--- config.mk ---
export PLATFORM = asap7
export DESIGN_NAME = vram_write_arbiter
export DESIGN_NICKNAME = d
export VERILOG_FILES = /design/src/rtl/vram_write_arbiter.sv
export SDC_FILE = /design/constraint.sdc
export NUM_CORES = 1
export LEC_CHECK = 0
export BUFFER_PORTS_ARGS = -buffer_cell BUFx2_ASAP7_75t_R
export CAP_MARGIN = 20
export CORE_UTILIZATION = 45
export CORNER = WC
export DETAILED_ROUTE_END_ITERATION = 7
export PLACE_DENSITY = 0.71
export SYNTH_ARGS = -nofsm -noshare
export SYNTH_HDL_FRONTEND = slang
export SYNTH_SLANG_ARGS = --single-unit
--- constraint.sdc ---
# times in ps, capacitances in fF
create_clock -name clk -period 970 [get_ports clk]
set_input_delay 145.5 -clock clk [delete_from_list [all_inputs] [get_ports clk]]
set_output_delay 145.5 -clock clk [all_outputs]
set_load 1 [all_outputs]
--- src/rtl/vram_write_arbiter.sv ---
// VRAM write-port arbiter: round-robin between requesters A/B plus a full-RAM clear sequencer.
// Latency: 1 clk acceptance->ram_we; ready is combinational and drops to 0 for both requesters while clearing.
module vram_write_arbiter #(
    parameter int addr_width = 10,
    parameter int data_width = 8
) (
    input  logic                  clk,
    input  logic                  rst,
    input  logic                  a_valid,
    input  logic [addr_width-1:0] a_addr,
    input  logic [data_width-1:0] a_data,
    output logic                  a_ready,
    input  logic                  b_valid,
    input  logic [addr_width-1:0] b_addr,
    input  logic [data_width-1:0] b_data,
    output logic                  b_ready,
    input  logic                  clear_start,
    input  logic [data_width-1:0] clear_value,
    output logic                  clear_busy,
    output logic                  clear_done,
    output logic                  ram_we,
    output logic [addr_width-1:0] ram_addr,
    output logic [data_width-1:0] ram_d
);

    typedef enum logic {
        ST_ARB   = 1'b0,
        ST_CLEAR = 1'b1
    } state_t;

    localparam logic GRANT_A = 1'b0;
    localparam logic GRANT_B = 1'b1;
    localparam logic [addr_width-1:0] LAST_ADDR = {addr_width{1'b1}};

    state_t                r_state;
    state_t                w_state_nxt;
    logic                  r_last_grant;
    logic                  w_last_grant_nxt;
    logic [addr_width-1:0] r_cnt;
    logic [data_width-1:0] r_clear_value;
    logic                  w_grant_a;
    logic                  w_grant_b;
    logic                  w_clear_accept;
    logic                  w_clear_last;

    assign w_clear_last = (r_state == ST_CLEAR) && (r_cnt == LAST_ADDR);

    // last_grant only moves on contention; a lone requester does not disturb the rotation.
    always_comb begin
        w_state_nxt      = r_state;
        w_last_grant_nxt = r_last_grant;
        w_grant_a        = 1'b0;
        w_grant_b        = 1'b0;
        w_clear_accept   = 1'b0;
        case (r_state)
            ST_ARB: begin
                if (clear_start) begin
                    w_clear_accept = 1'b1;
                    w_state_nxt    = ST_CLEAR;
                end else if (a_valid && b_valid) begin
                    if (r_last_grant == GRANT_B) begin
                        w_grant_a        = 1'b1;
                        w_last_grant_nxt = GRANT_A;
                    end else begin
                        w_grant_b        = 1'b1;
                        w_last_grant_nxt = GRANT_B;
                    end
                end else if (a_valid) begin
                    w_grant_a = 1'b1;
                end else if (b_valid) begin
                    w_grant_b = 1'b1;
                end
            end
            ST_CLEAR: begin
                if (w_clear_last) begin
                    w_state_nxt = ST_ARB;
                end
            end
            default: begin
                w_state_nxt = ST_ARB;
            end
        endcase
    end

    assign a_ready    = w_grant_a;
    assign b_ready    = w_grant_b;
    assign clear_busy = (r_state == ST_CLEAR);

    always_ff @(posedge clk or posedge rst) begin
        if (rst) begin
            r_state       <= ST_ARB;
            r_last_grant  <= GRANT_B;
            r_cnt         <= '0;
            r_clear_value <= '0;
        end else begin
            r_state      <= w_state_nxt;
            r_last_grant <= w_last_grant_nxt;
            if (w_clear_accept) begin
                r_clear_value <= clear_value;
            end
            if (r_state == ST_CLEAR) begin
                r_cnt <= r_cnt + 1'b1;
            end
        end
    end

    // Write port registers; clear_done rides alongside the final fill write.
    always_ff @(posedge clk or posedge rst) begin
        if (rst) begin
            ram_we     <= 1'b0;
            ram_addr   <= '0;
            ram_d      <= '0;
            clear_done <= 1'b0;
        end else begin
            ram_we     <= w_grant_a || w_grant_b || (r_state == ST_CLEAR);
            clear_done <= w_clear_last;
            if (w_grant_a) begin
                ram_addr <= a_addr;
                ram_d    <= a_data;
            end else if (w_grant_b) begin
                ram_addr <= b_addr;
                ram_d    <= b_data;
            end else if (r_state == ST_CLEAR) begin
                ram_addr <= r_cnt;
                ram_d    <= r_clear_value;
            end
        end
    end

endmodule

[After elaboration in Yosys (flattened, before gate mapping)]
Index checks and enable logic that the tools add are counted.
Operators by class
  reduce and logical (&&, ||, !) cells: 6
  bitwise operators: 2
  mux-type cells: 21
  add/subtract/negate cells: 1
  eq/ne operators: 1
Operators by type and width (number)
  2-to-1 mux 10 bit: 3
  2-to-1 mux 8 bit: 3
  2-to-1 mux 1 bit: 14
  adder 10 x 1 -> 10 bit (second input constant): 1
  == test 10 bit (second input constant): 1
  AND reduction 3 bit: 1
  nonzero test 3 bit: 1
  logical AND 1 bit: 2
  logical OR 1 bit: 2
  inverter 1 bit: 2
  one-hot mux 1 bit (2 select lines): 1
Word-level totals
  register bits after elaboration: 40
  output and inout port bits: 23
  input port bits: 49
  word-level logic and storage cells: 39

[Longest topological paths before layout]
Gate-level depths: netlist of run 1.
  word-level depth: 7
  gate-level depth with buffers: 8
  mapped depth without buffers: 6

[Worst setup path before layout of run 1]
No wires, ideal clock.
  path kind: input -> output
  from: input a_valid
  to: output b_ready
  data arrival time: 330.4 ps
  buffers on the path: 2
  setup slack: 494.1 ps
  data required time: 824.5 ps
  stages: 5
  cells stage by stage: INVx1 OA21x2 BUFx2 BUFx2 AND2x2
Between the ends
  longest elaborated chain between the ends: 4
  elaborated cells on any way between the ends: 5
  those cells by class: mux (4); reduce/logical (1)
Ends and longest elaborated chain
  from (decl): line 9  | input logic a_valid,
  2-to-1 mux 1 bit / logical AND 1 bit (equally long branches): line 68, 60
  2-to-1 mux 1 bit *: line 60  | end else if (a_valid && b_valid) begin
  2-to-1 mux 1 bit *: line 57  | if (clear_start) begin
  2-to-1 mux 1 bit *: line 55  | case (r_state)
  to (decl): line 16  | output logic b_ready,
Mark *: on every way between the ends. The rest lies on a longest branch, timed or not.

[Worst setup path in the final report of run 1]
  from: register r_state, in the netlist clear_busy
  to: output b_ready
Between the ends
  longest elaborated chain between the ends: 1
Ends and longest elaborated chain
  from (decl): line 35  | state_t r_state;
  from (signal assigned): line 96  | r_state <= w_state_nxt;
  2-to-1 mux 1 bit: line 55
No other way between the ends.

==> results.tsv, run 1 <==
stage	metric	value	unit
clocking	cts_sinks	40	
worst_setup_path	cp_max_fo	39	
worst_setup_path	startpoint_type	register	
clocking	root_buffer	BUFx2	
timing	setup_viol	0	
routing	firstDrtPassIters	3	
power	leakage	431	nW
place	gp_congestion	0.518	
global_routing	grt_pass1_vias	2291	
worst_setup_path	cp_data_required_time	825	ps
routing	drc	0	
yosys	synth_cells	235	
worst_setup_path	path_cells	INVx2, NOR2x2, BUFx2, AND2x2, BUFx2	
timing	finalSetupTns	0	ps
yosys	synth-seq-cells	40	
place	hpwlAfterDp	480	µm
clocking	cts_setup_buffers	0	
routing	vias_per_cell	5.92	
yosys	yosys.cell_count.top_type	DFFASRHQNx1	
place	io_buffers	71	
timing	hold_viol	0	
power	power_density	2630	nW/µm²
min_path	hold_path_class	primary input to asynchronous set/reset pin	
timing	fin_worst_skew	8.60	ps
die	dieHeight	10.6	µm
clocking	numCtsBuffers	5	
die	core_area	71.4	µm²
clocking	holdBufCountCts	0	
routing	drt_wl_total	635	µm
yosys	yosysTopAreaCell	DFFASRHQNx1	
yosys	netlist_top_cells_count	40 x DFFASRHQNx1, 27 x OA21x2, 22 x INVx1	
yosys	ys_top_cells_by_area	DFFASRHQNx1 46%, OA21x2 8.3%, AOI21x1 6.3%, OR3x1 5.6%, AND3x1 5.0%	
clocking	ctsLongestPathBuffers	2	
layout	drive_above_1_share	38.5	%
place	dp_cells	394	
worst_setup_path	critPathKind	register to output pin	
timing	fmax	1500	MHz
worst_setup_path	crit_slowest_cell	DFFASRHQNx1	
worst_setup_path	cp-end-kind	output pin	
layout	final_area	41.5	µm²
timing	min_period_over_period	68.6	%
die	rows	31	
yosys	syn-cell-area	33.1	µm²
layout	num_antenna_cells	0	
layout	fin_nets	388	
power	peakVddDrop	0.918	mV
place	post_dp_cell_area	40.8	µm²
timing	fin_crit	665	ps
clocking	cts-resized-gates	0	
clocking	clock_latency	80	ps
global_routing	overflow	0	
timing	maxSlewViolCount	0	
worst_setup_path	worstPathArrival	520	ps
clocking	h-tree-depth	2	
timing	hold_slack	77.4	ps
routing	wl_per_cell	1.58	µm
routing	ant_nets	0	
die	dieArea	112	µm²
yosys	synth_top_flop_cell	DFFASRHQNx1	
timing	relSlewSlack	20.1	%
yosys	yosysSeqAreaShare	45.8	%
worst_setup_path	crit_family	buffers and inverters	
global_routing	grt_util_all_layers	7.19	%
worst_setup_path	timing.critical_path.mode_cell	BUFx2	
yosys	synth_warnings	1	
layout	final_cells	402	
layout	syn_to_final_growth	25.3	%
die	start_util	46.3	%
run	cap_viol_max_count	0	
yosys	synthDominantCellAreaShare	45.8	%
die	die_w	10.6	µm
clocking	clkTransAtPathRegs	58	ps
yosys	postSynthAreaPerCell	0.141	µm²
global_routing	grt_first_pass_wirelength	1020	µm
yosys	postSynth.asyncResetShare	100	%
outcome	outcome	finished, final reports clean	
global_routing	grt_max_degree	40	
worst_setup_path	slowest_delay	137	ps
routing	drt-initial-drc-count	71	
yosys	synth.distinct_cells	23	
die	ios	72	
timing	tightest_slew	256	ps
routing	vias	2378	
worst_setup_path	path_buf_inv	3	
clocking	cts_tree	built	
timing	rsz0062_at_grt	false	
[layout make-up]
type,instances,area [µm²]
fill,422,30.0
tie,40,1.75
clock inverter,1,0.0875
tap,62,1.81
sequential,40,15.2
clock buffer,7,0.612
multi-input combinational,155,15.6
timing repair buffer,73,5.32
inverter,24,1.09
[worst paths after layout]
kind | endpoint | cells past startpoint | slack (ps) | start
max | b_ready | 5 | 305 | clear_busy
max reg2reg | ram_d[4] | 4 | 407 | clear_busy
min | ram_addr[8] | 2 | 77 | rst
min in group clk | r_clear_value[0] | 2 | 88 | clear_value[0]
min reg2reg | r_clear_value[0] | 2 | 105 | r_clear_value[0]
max in group asynchronous | r_clear_value[7] | 3 | 732 | rst
[cells by family after synthesis]
kind of cell,Yosys count,synth area share (%)
xor gates and xnor gates,8,3.88
AOI/OAI and AO/OA,66,20.5
DFF,40,45.8
and+or+nand+nor,81,22.8
other,1,0.132
buffers and inverters,39,6.83
[report_power, final]
part | internal [mW] | switching, mW
Clock | 0.00806 | 0.0124
Combinational | 0.0203 | 0.0127
Sequential | 0.0459 | 0.00939
[metrics by stage]
stage / utilization, % / setup WS (ps) / power, mW
floorplan: - / 494 / 0.0798
global placement: 57.1 / 393 / 0.0892
detailed placement: 57.1 / 391 / 0.0898
CTS: 58.0 / 310 / 0.109
global route: 58.0 / 289 / 0.113
finish: 58.0 / 305 / 0.109
[sequential cells by signal, indices dropped and copies added (netlist names)]
name	cells
clear_busy	1
ram_addr	10
r_clear_value	8
ram_we	1
ram_d	8
clear_done	1
r_last_grant	1
r_cnt	10
[layer usage]
layer / GRT usage, % / vias to the layer above / wire length (µm)
M2: 16.0 / 1255 / 247
M4: 2.81 / 49 / 56
M3: 13.1 / 130 / 280
M7: 0 / - / 0
M6: 0 / 0 / 0
M5: 3.57 / 0 / 50
M1: - / 944 / -
[cell usage in the layout, fill, tap and decap left out]
master,count
AND2x2,5
AND3x1,19
AO21x1,18
AOI21x1,18
BUFx2,79
BUFx8,1
DFFASRHQNx1,40
INVx1,21
INVx2,3
INVx4,1
NAND2x1,10
NAND3x2,1
NOR2x1,19
NOR2x2,3
OA21x2,27
OAI21x1,3
OR3x1,21
OR3x2,1
OR4x2,1
OR5x2,1
TIEHIx1,40
XNOR2x2,2
XOR2x2,6
(Power assumes the default switching activity.)
==> inputs of run 2 (changes only) <==
- clock period: 970 -> 700 ps (I/O delays scaled with it)
==> run 2 against run 1 <==
Clock power is 33% higher. Worst setup slack got worse by 260 ps. Wire length fell by 0.63%. Design area grew 0.21%. Clock-buffer cell count did not move.
==> results.tsv, run 2 (synthesis gave the netlist of run 1 again) <==
stage	metric	value	unit	change
outcome	outcome	finished, final reports clean		
die	core_area	71.4	µm²	unchanged
routing	ant_nets	0		unchanged
power	power.internal	0.103	mW	+39%
routing	firstDrtPassIters	3		unchanged
timing	min_period_over_period	92.9	%	
timing	setup_viol	0		unchanged
layout	multi_input_area	15.6	µm²	unchanged
run	cap_viol_max_count	0		unchanged
timing	rsz0062_at_grt	false		
clocking	holdBufCountCts	0		unchanged
layout	post-route-util	58.2	%	+0.12 points
clocking	numCtsBuffers	5		unchanged
worst_setup_path	cp_data_required_time	595	ps	-230 ps
power	peakVddDrop	1.02	mV	+11%
clocking	cts_tree	built		
layout	fin_nets	390		+0.52%
routing	drt-initial-drc-count	70		-1.4%
global_routing	grt_util_all_layers	7.09	%	-0.10 points
layout	fillCellCount	415		-1.7%
global_routing	grt_pass1_vias	2263		-1.2%
layout	num_antenna_cells	0		unchanged
die	ios	72		unchanged
power	power_frac_comb	30.8	%	+0.3 points
timing	fmax	1540	MHz	
timing	fin_crit	650	ps	
global_routing	grt_first_pass_wirelength	1010	µm	-1.4%
min_path	hold_path_class	primary input to register		
place	dp_cells	396		+0.51%
worst_setup_path	reg2reg_from	clear_busy		
worst_setup_path	setup.worst_path.start	clear_busy		
worst_setup_path	r2r_cells	6		+2
layout	reg_top3	r_cnt: 10 flops, ram_addr: 10 flops		
timing	maxSlewViolCount	0		unchanged
routing	vias_per_cell	5.98		+1.0%
clocking	clock_latency	78	ps	-2 ps
die	die_w	10.6	µm	unchanged
power	pwr-share-clk	18.1	%	-0.7 points
worst_setup_path	worstPathArrival	545	ps	+26 ps
routing	wl_per_cell	1.57	µm	-0.88%
power	leakage	433	nW	+0.53%
clocking	cts-resized-gates	0		unchanged
power	power_density	3610	nW/µm²	+37%
clocking	cts_sinks	40		unchanged
worst_setup_path	startpoint_type	register		
worst_setup_path	reg2reg_to	ram_d[6]		
place	gp_congestion	0.529		+2.1%
routing	vias	2408		+1.3%
die	dieHeight	10.6	µm	unchanged
power	pwr-share-seq	51.0	%	+0.3 points
die	rows	31		unchanged
place	post-place-ws	150	ps	-242 ps
layout	final_cells	403		+0.25%
clocking	ctsLongestPathBuffers	2		unchanged
timing	relSlewSlack	22.5	%	+2.3 points
die	dieArea	112	µm²	unchanged
routing	drc	0		unchanged
timing	finalSetupTns	0	ps	unchanged
global_routing	grt_max_degree	38		-5.0%
place	io_buffers	71		unchanged
power	power_switching	0.0463	mW	+34%
place	hpwlAfterDp	494	µm	+2.8%
timing	fin_ws	49.6	ps	-255 ps
layout	layout_commonest_cell	BUFx2		
clocking	cts_setup_buffers	0		unchanged
timing	hold_viol	0		unchanged
worst_setup_path	critPathKind	register to output pin		
layout	drive_above_1_share	38.7	%	+0.18 points
die	start_util	46.3	%	unchanged
clocking	clkTransAtPathRegs	52	ps	-5 ps
worst_setup_path	cp-endpoint	a_ready		
routing	drt_wl_total	631	µm	-0.63%
layout	mostFrequentLayoutCells	81 x BUFx2, 40 x DFFASRHQNx1, 40 x TIEHIx1		
power	switching_share	30.9	%	-0.75 points
layout	seq_area	15.2	µm²	unchanged
global_routing	overflow	0		unchanged
worst_setup_path	cp-end-kind	output pin		
worst_setup_path	r2r_slack	187	ps	-220 ps
clocking	root_buffer	BUFx2		
timing	tightest_slew	248	ps	-7.49 ps
layout	syn_to_final_growth	25.6	%	
worst_setup_path	cp_max_fo	21		-46%
clocking	h-tree-depth	2		unchanged
timing	fin_worst_skew	7.96	ps	-0.637 ps
run 2: cell count changes in the layout (fill, tap and decap cells not counted):
cell | before | now
BUFx2 | 79 | 81
BUFx10 | 0 | 1
BUFx8 | 1 | 0
INVx4 | 1 | 0
run 2: final cells by class:
cell class | count | share of cell area (%)
inverters | 24 | 2.63
tie cells | 40 | 4.21
repair buffers | 75 | 13.2
flip-flops and latches | 40 | 36.5
well taps | 62 | 4.35
multi-input cells | 155 | 37.6
clock buffers | 7 | 1.54
run 2: stage by stage:
step | area (µm²) | hold slack, ps | power, mW
after floorplan | 34.8 | 104 | 0.110
after global placement | 40.9 | 107 | 0.124
after detailed placement | 40.9 | 107 | 0.125
after CTS | 41.5 | 47.7 | 0.151
after global routing | 41.5 | 40.8 | 0.156
final | 41.5 | 50.6 | 0.150
run 2: critical path: stages, from the launching register on:
cell and delay [ps]:
DFFASRHQNx1 135, INVx2 37, NOR2x2 66, NAND3x2 94, INVx2 78, BUFx2 53
run 2: layer usage:
metal	vias to the layer above	track usage, %	share of wire, %	routed length, µm
M1	947	-	-	-
M7	-	0	0	0
M3	146	12.6	44	278
M4	51	3.07	11	68
M6	0	0	0	0
M2	1264	15.8	38	237
M5	0	3.65	7.4	47
run 2: power by group through the flow:
stage          clock [mW]  combinational [mW]  sequential [mW]
3_3_place_gp            0              0.0462           0.0777
4_1_cts            0.0278              0.0466           0.0766
2_1_floorplan           0              0.0340           0.0764
5_1_grt            0.0295              0.0488           0.0776
6_report           0.0272              0.0463           0.0766
3_5_place_dp            0              0.0465           0.0781
run 2: worst min path at each step:
| stage | from | depth (start not counted) | end | slack (ps) |
|---|---|---|---|---|
| 2_1_floorplan | r_clear_value[0] | 2 | r_clear_value[0] | 104 |
| 3_3_place_gp | r_clear_value[6] | 2 | r_clear_value[6] | 107 |
| 3_5_place_dp | r_clear_value[6] | 2 | r_clear_value[6] | 107 |
| 4_1_cts | clear_value[1] | 2 | r_clear_value[1] | 48 |
| 5_1_grt | clear_value[1] | 2 | r_clear_value[1] | 41 |
| 6_report | clear_value[1] | 2 | r_clear_value[1] | 51 |
==> inputs of run 3 (changes only) <==
- CAP_MARGIN: 20 -> 15
- REMOVE_ABC_BUFFERS: default -> 1
==> run 3 against run 2 <==
First-iteration DRC count is 60% lower. Global-route usage increased by 0.40 points. Clock power increased by 31%. Worst setup slack better by 19 ps. Worst hold slack lost 0.077 ps. Flip-flop and latch count unchanged. Via count is 2.8% higher. Critical path type unchanged. Largest power group unchanged.
==> results.tsv, run 3 (synthesis gave the netlist of run 1 again) <==
stage	metric	value	unit	change
die	ios	72		unchanged
clocking	cts_tree	built		
die	start_util	46.3	%	unchanged
timing	fin_ws	69.0	ps	+19.4 ps
routing	firstDrtPassIters	3		unchanged
routing	m3RoutedLength	300	µm	+7.9%
timing	fmax	1580	MHz	+3.1%
timing	min_period_over_period	90.1	%	-2.8 points
worst_setup_path	crit_slowest_cell	DFFASRHQNx1		
global_routing	grt_pass1_vias	2407		+6.4%
worst_setup_path	reg2reg_to	ram_addr[6]		
clocking	clkTransAtPathRegs	58	ps	+5 ps
clocking	cts_sinks	40		unchanged
min_path	hold_path_class	primary input to register		
routing	vias	2476		+2.8%
outcome	outcome	finished, final reports clean		
worst_setup_path	timing.critical_path.mode_cell	BUFx2		
worst_setup_path	r2r_cells	6		unchanged
routing	wl_m2	227	µm	-4.2%
run	cap_viol_max_count	0		unchanged
clocking	ctsLongestPathBuffers	2		unchanged
layout	final_cells	407		+0.99%
timing	rsz0062_at_grt	false		
clocking	h-tree-depth	2		unchanged
die	die_w	10.6	µm	unchanged
worst_setup_path	reg2reg_from	clear_busy		
worst_setup_path	r2r_slack	202	ps	+15 ps
timing	hold_viol	0		unchanged
routing	vias_per_cell	6.08		+1.8%
layout	reg_top3	r_cnt: 10 flops, ram_addr: 10 flops		
routing	drt_wl_total	649	µm	+2.9%
clocking	cts-resized-gates	0		unchanged
worst_setup_path	slowest_delay	134	ps	about the same
layout	seq_area	15.2	µm²	unchanged
min_path	min_to	r_clear_value[7]		
routing	drt-initial-drc-count	28		-60%
place	post-place-ws	125	ps	-24.5 ps
routing	wl_m4	75	µm	+10%
worst_setup_path	worstPathArrival	526	ps	-19 ps
place	dp_cells	396		unchanged
layout	num_antenna_cells	0		unchanged
min_path	hp-start	clear_value[7]		
die	core_area	71.4	µm²	unchanged
worst_setup_path	startpoint_type	register		
die	dieArea	112	µm²	unchanged
worst_setup_path	path_cells	INVx2, NOR2x2, BUFx2, AND2x2, BUFx2		
worst_setup_path	cp-end-kind	output pin		
routing	ant_nets	0		unchanged
timing	fin_crit	631	ps	-19.4 ps
layout	fin_nets	393		+0.77%
die	rows	31		unchanged
layout	multi_input_area	15.6	µm²	unchanged
timing	fin_worst_skew	9.31	ps	+1.35 ps
layout	syn_to_final_growth	27.2	%	
timing	maxSlewViolCount	0		unchanged
routing	drc	0		unchanged
min_path	worst_hold_path.num_cells	2		unchanged
layout	mostFrequentLayoutCells	82 x BUFx2, 40 x DFFASRHQNx1, 40 x TIEHIx1		
clocking	clock_latency	81	ps	+2 ps
timing	tightest_slew	257	ps	+8.72 ps
power	power_density	3760	nW/µm²	+4.1%
place	hpwlAfterDp	472	µm	-4.3%
power	leakage	445	nW	+2.7%
power	peakVddDrop	0.953	mV	-6.3%
layout	drive_above_1_share	39.4	%	+0.71 points
clocking	numCtsBuffers	5		unchanged
worst_setup_path	cp_max_fo	23		+9.5%
global_routing	overflow	0		unchanged
timing	setup_viol	0		unchanged
clocking	root_buffer	BUFx2		
place	gp_congestion	0.530		+0.15%
timing	finalSetupTns	0	ps	unchanged
routing	wl_per_cell	1.59	µm	+1.8%
global_routing	grt_util_all_layers	7.49	%	+0.40 points
global_routing	grt_max_degree	38		unchanged
die	dieHeight	10.6	µm	unchanged
worst_setup_path	cp_data_required_time	595	ps	about the same
place	io_buffers	71		unchanged
layout	fillCellCount	439		+5.8%
layout	layout_commonest_cell	BUFx2		
timing	relSlewSlack	19.7	%	-2.7 points
global_routing	grt_first_pass_wirelength	1070	µm	+6.1%
worst_setup_path	critPathKind	register to output pin		
==> run 3: changes by cell type in the layout (fill, tap and decap cells not counted), sizes merged <==
cell and delta:
BUF +4
==> run 3: layer usage <==
| metal | vias up | share of wire [%] | global-route usage, % |
|---|---|---|---|
| M1 | 954 | - | - |
| M2 | 1306 | 35 | 15.9 |
| M3 | 164 | 46 | 14.2 |
| M4 | 52 | 12 | 2.92 |
| M5 | 0 | 7.1 | 3.95 |
| M6 | 0 | 0 | 0 |
| M7 | - | 0 | 0 |
==> run 3: layout make-up <==
cell class              instances  area share (%)
repair buffers                 78            13.5
flip-flops and latches         40            36.0
tie cells                      40            4.16
multi-input cells             155            37.1
well taps                      62            4.30
inverters                      24            2.60
clock buffers                   8            2.25
==> run 3: worst max-delay path by stage <==
| stage | start | endpoint | slack (ps) | cells after the start |
|---|---|---|---|---|
| floorplan | clear_busy | a_ready | 172 | 4 |
| global placement | clear_busy | a_ready | 132 | 5 |
| detailed placement | clear_busy | a_ready | 125 | 5 |
| CTS | clear_busy | a_ready | 23 | 5 |
| global route | clear_busy | b_ready | 43 | 5 |
| finish | clear_busy | b_ready | 69 | 5 |
==> run 3: timing repair <==
item                       4_1_cts  5_1_grt
setup buffers                    0        3
hold buffers                     0        0
setup endpoints to repair        0        1
==> run 3: through the flow <==
stage / power, mW / util, % / hold WS [ps] / cell area (µm²)
detailed placement: 0.124 / 57.3 / 106 / 40.9
floorplan: 0.110 / - / 104 / 33.6
CTS: 0.159 / 58.6 / 47.2 / 41.9
global placement: 0.123 / 57.3 / 107 / 40.9
global route: 0.165 / 58.9 / 41.7 / 42.1
finish: 0.158 / 58.9 / 50.5 / 42.1
==> run 3: critical path: cells and delay by family, from the launching register on <==
family	cells	cell delay, ps
buf+inv	3	173
flops	1	134
simple gates	2	133
==> run 3: where the power goes <==
part / switching [mW] / internal, mW
clock: 0.0168 / 0.0188
sequential: 0.0127 / 0.0636
combinational: 0.0175 / 0.0282
total: 0.0471 / 0.111
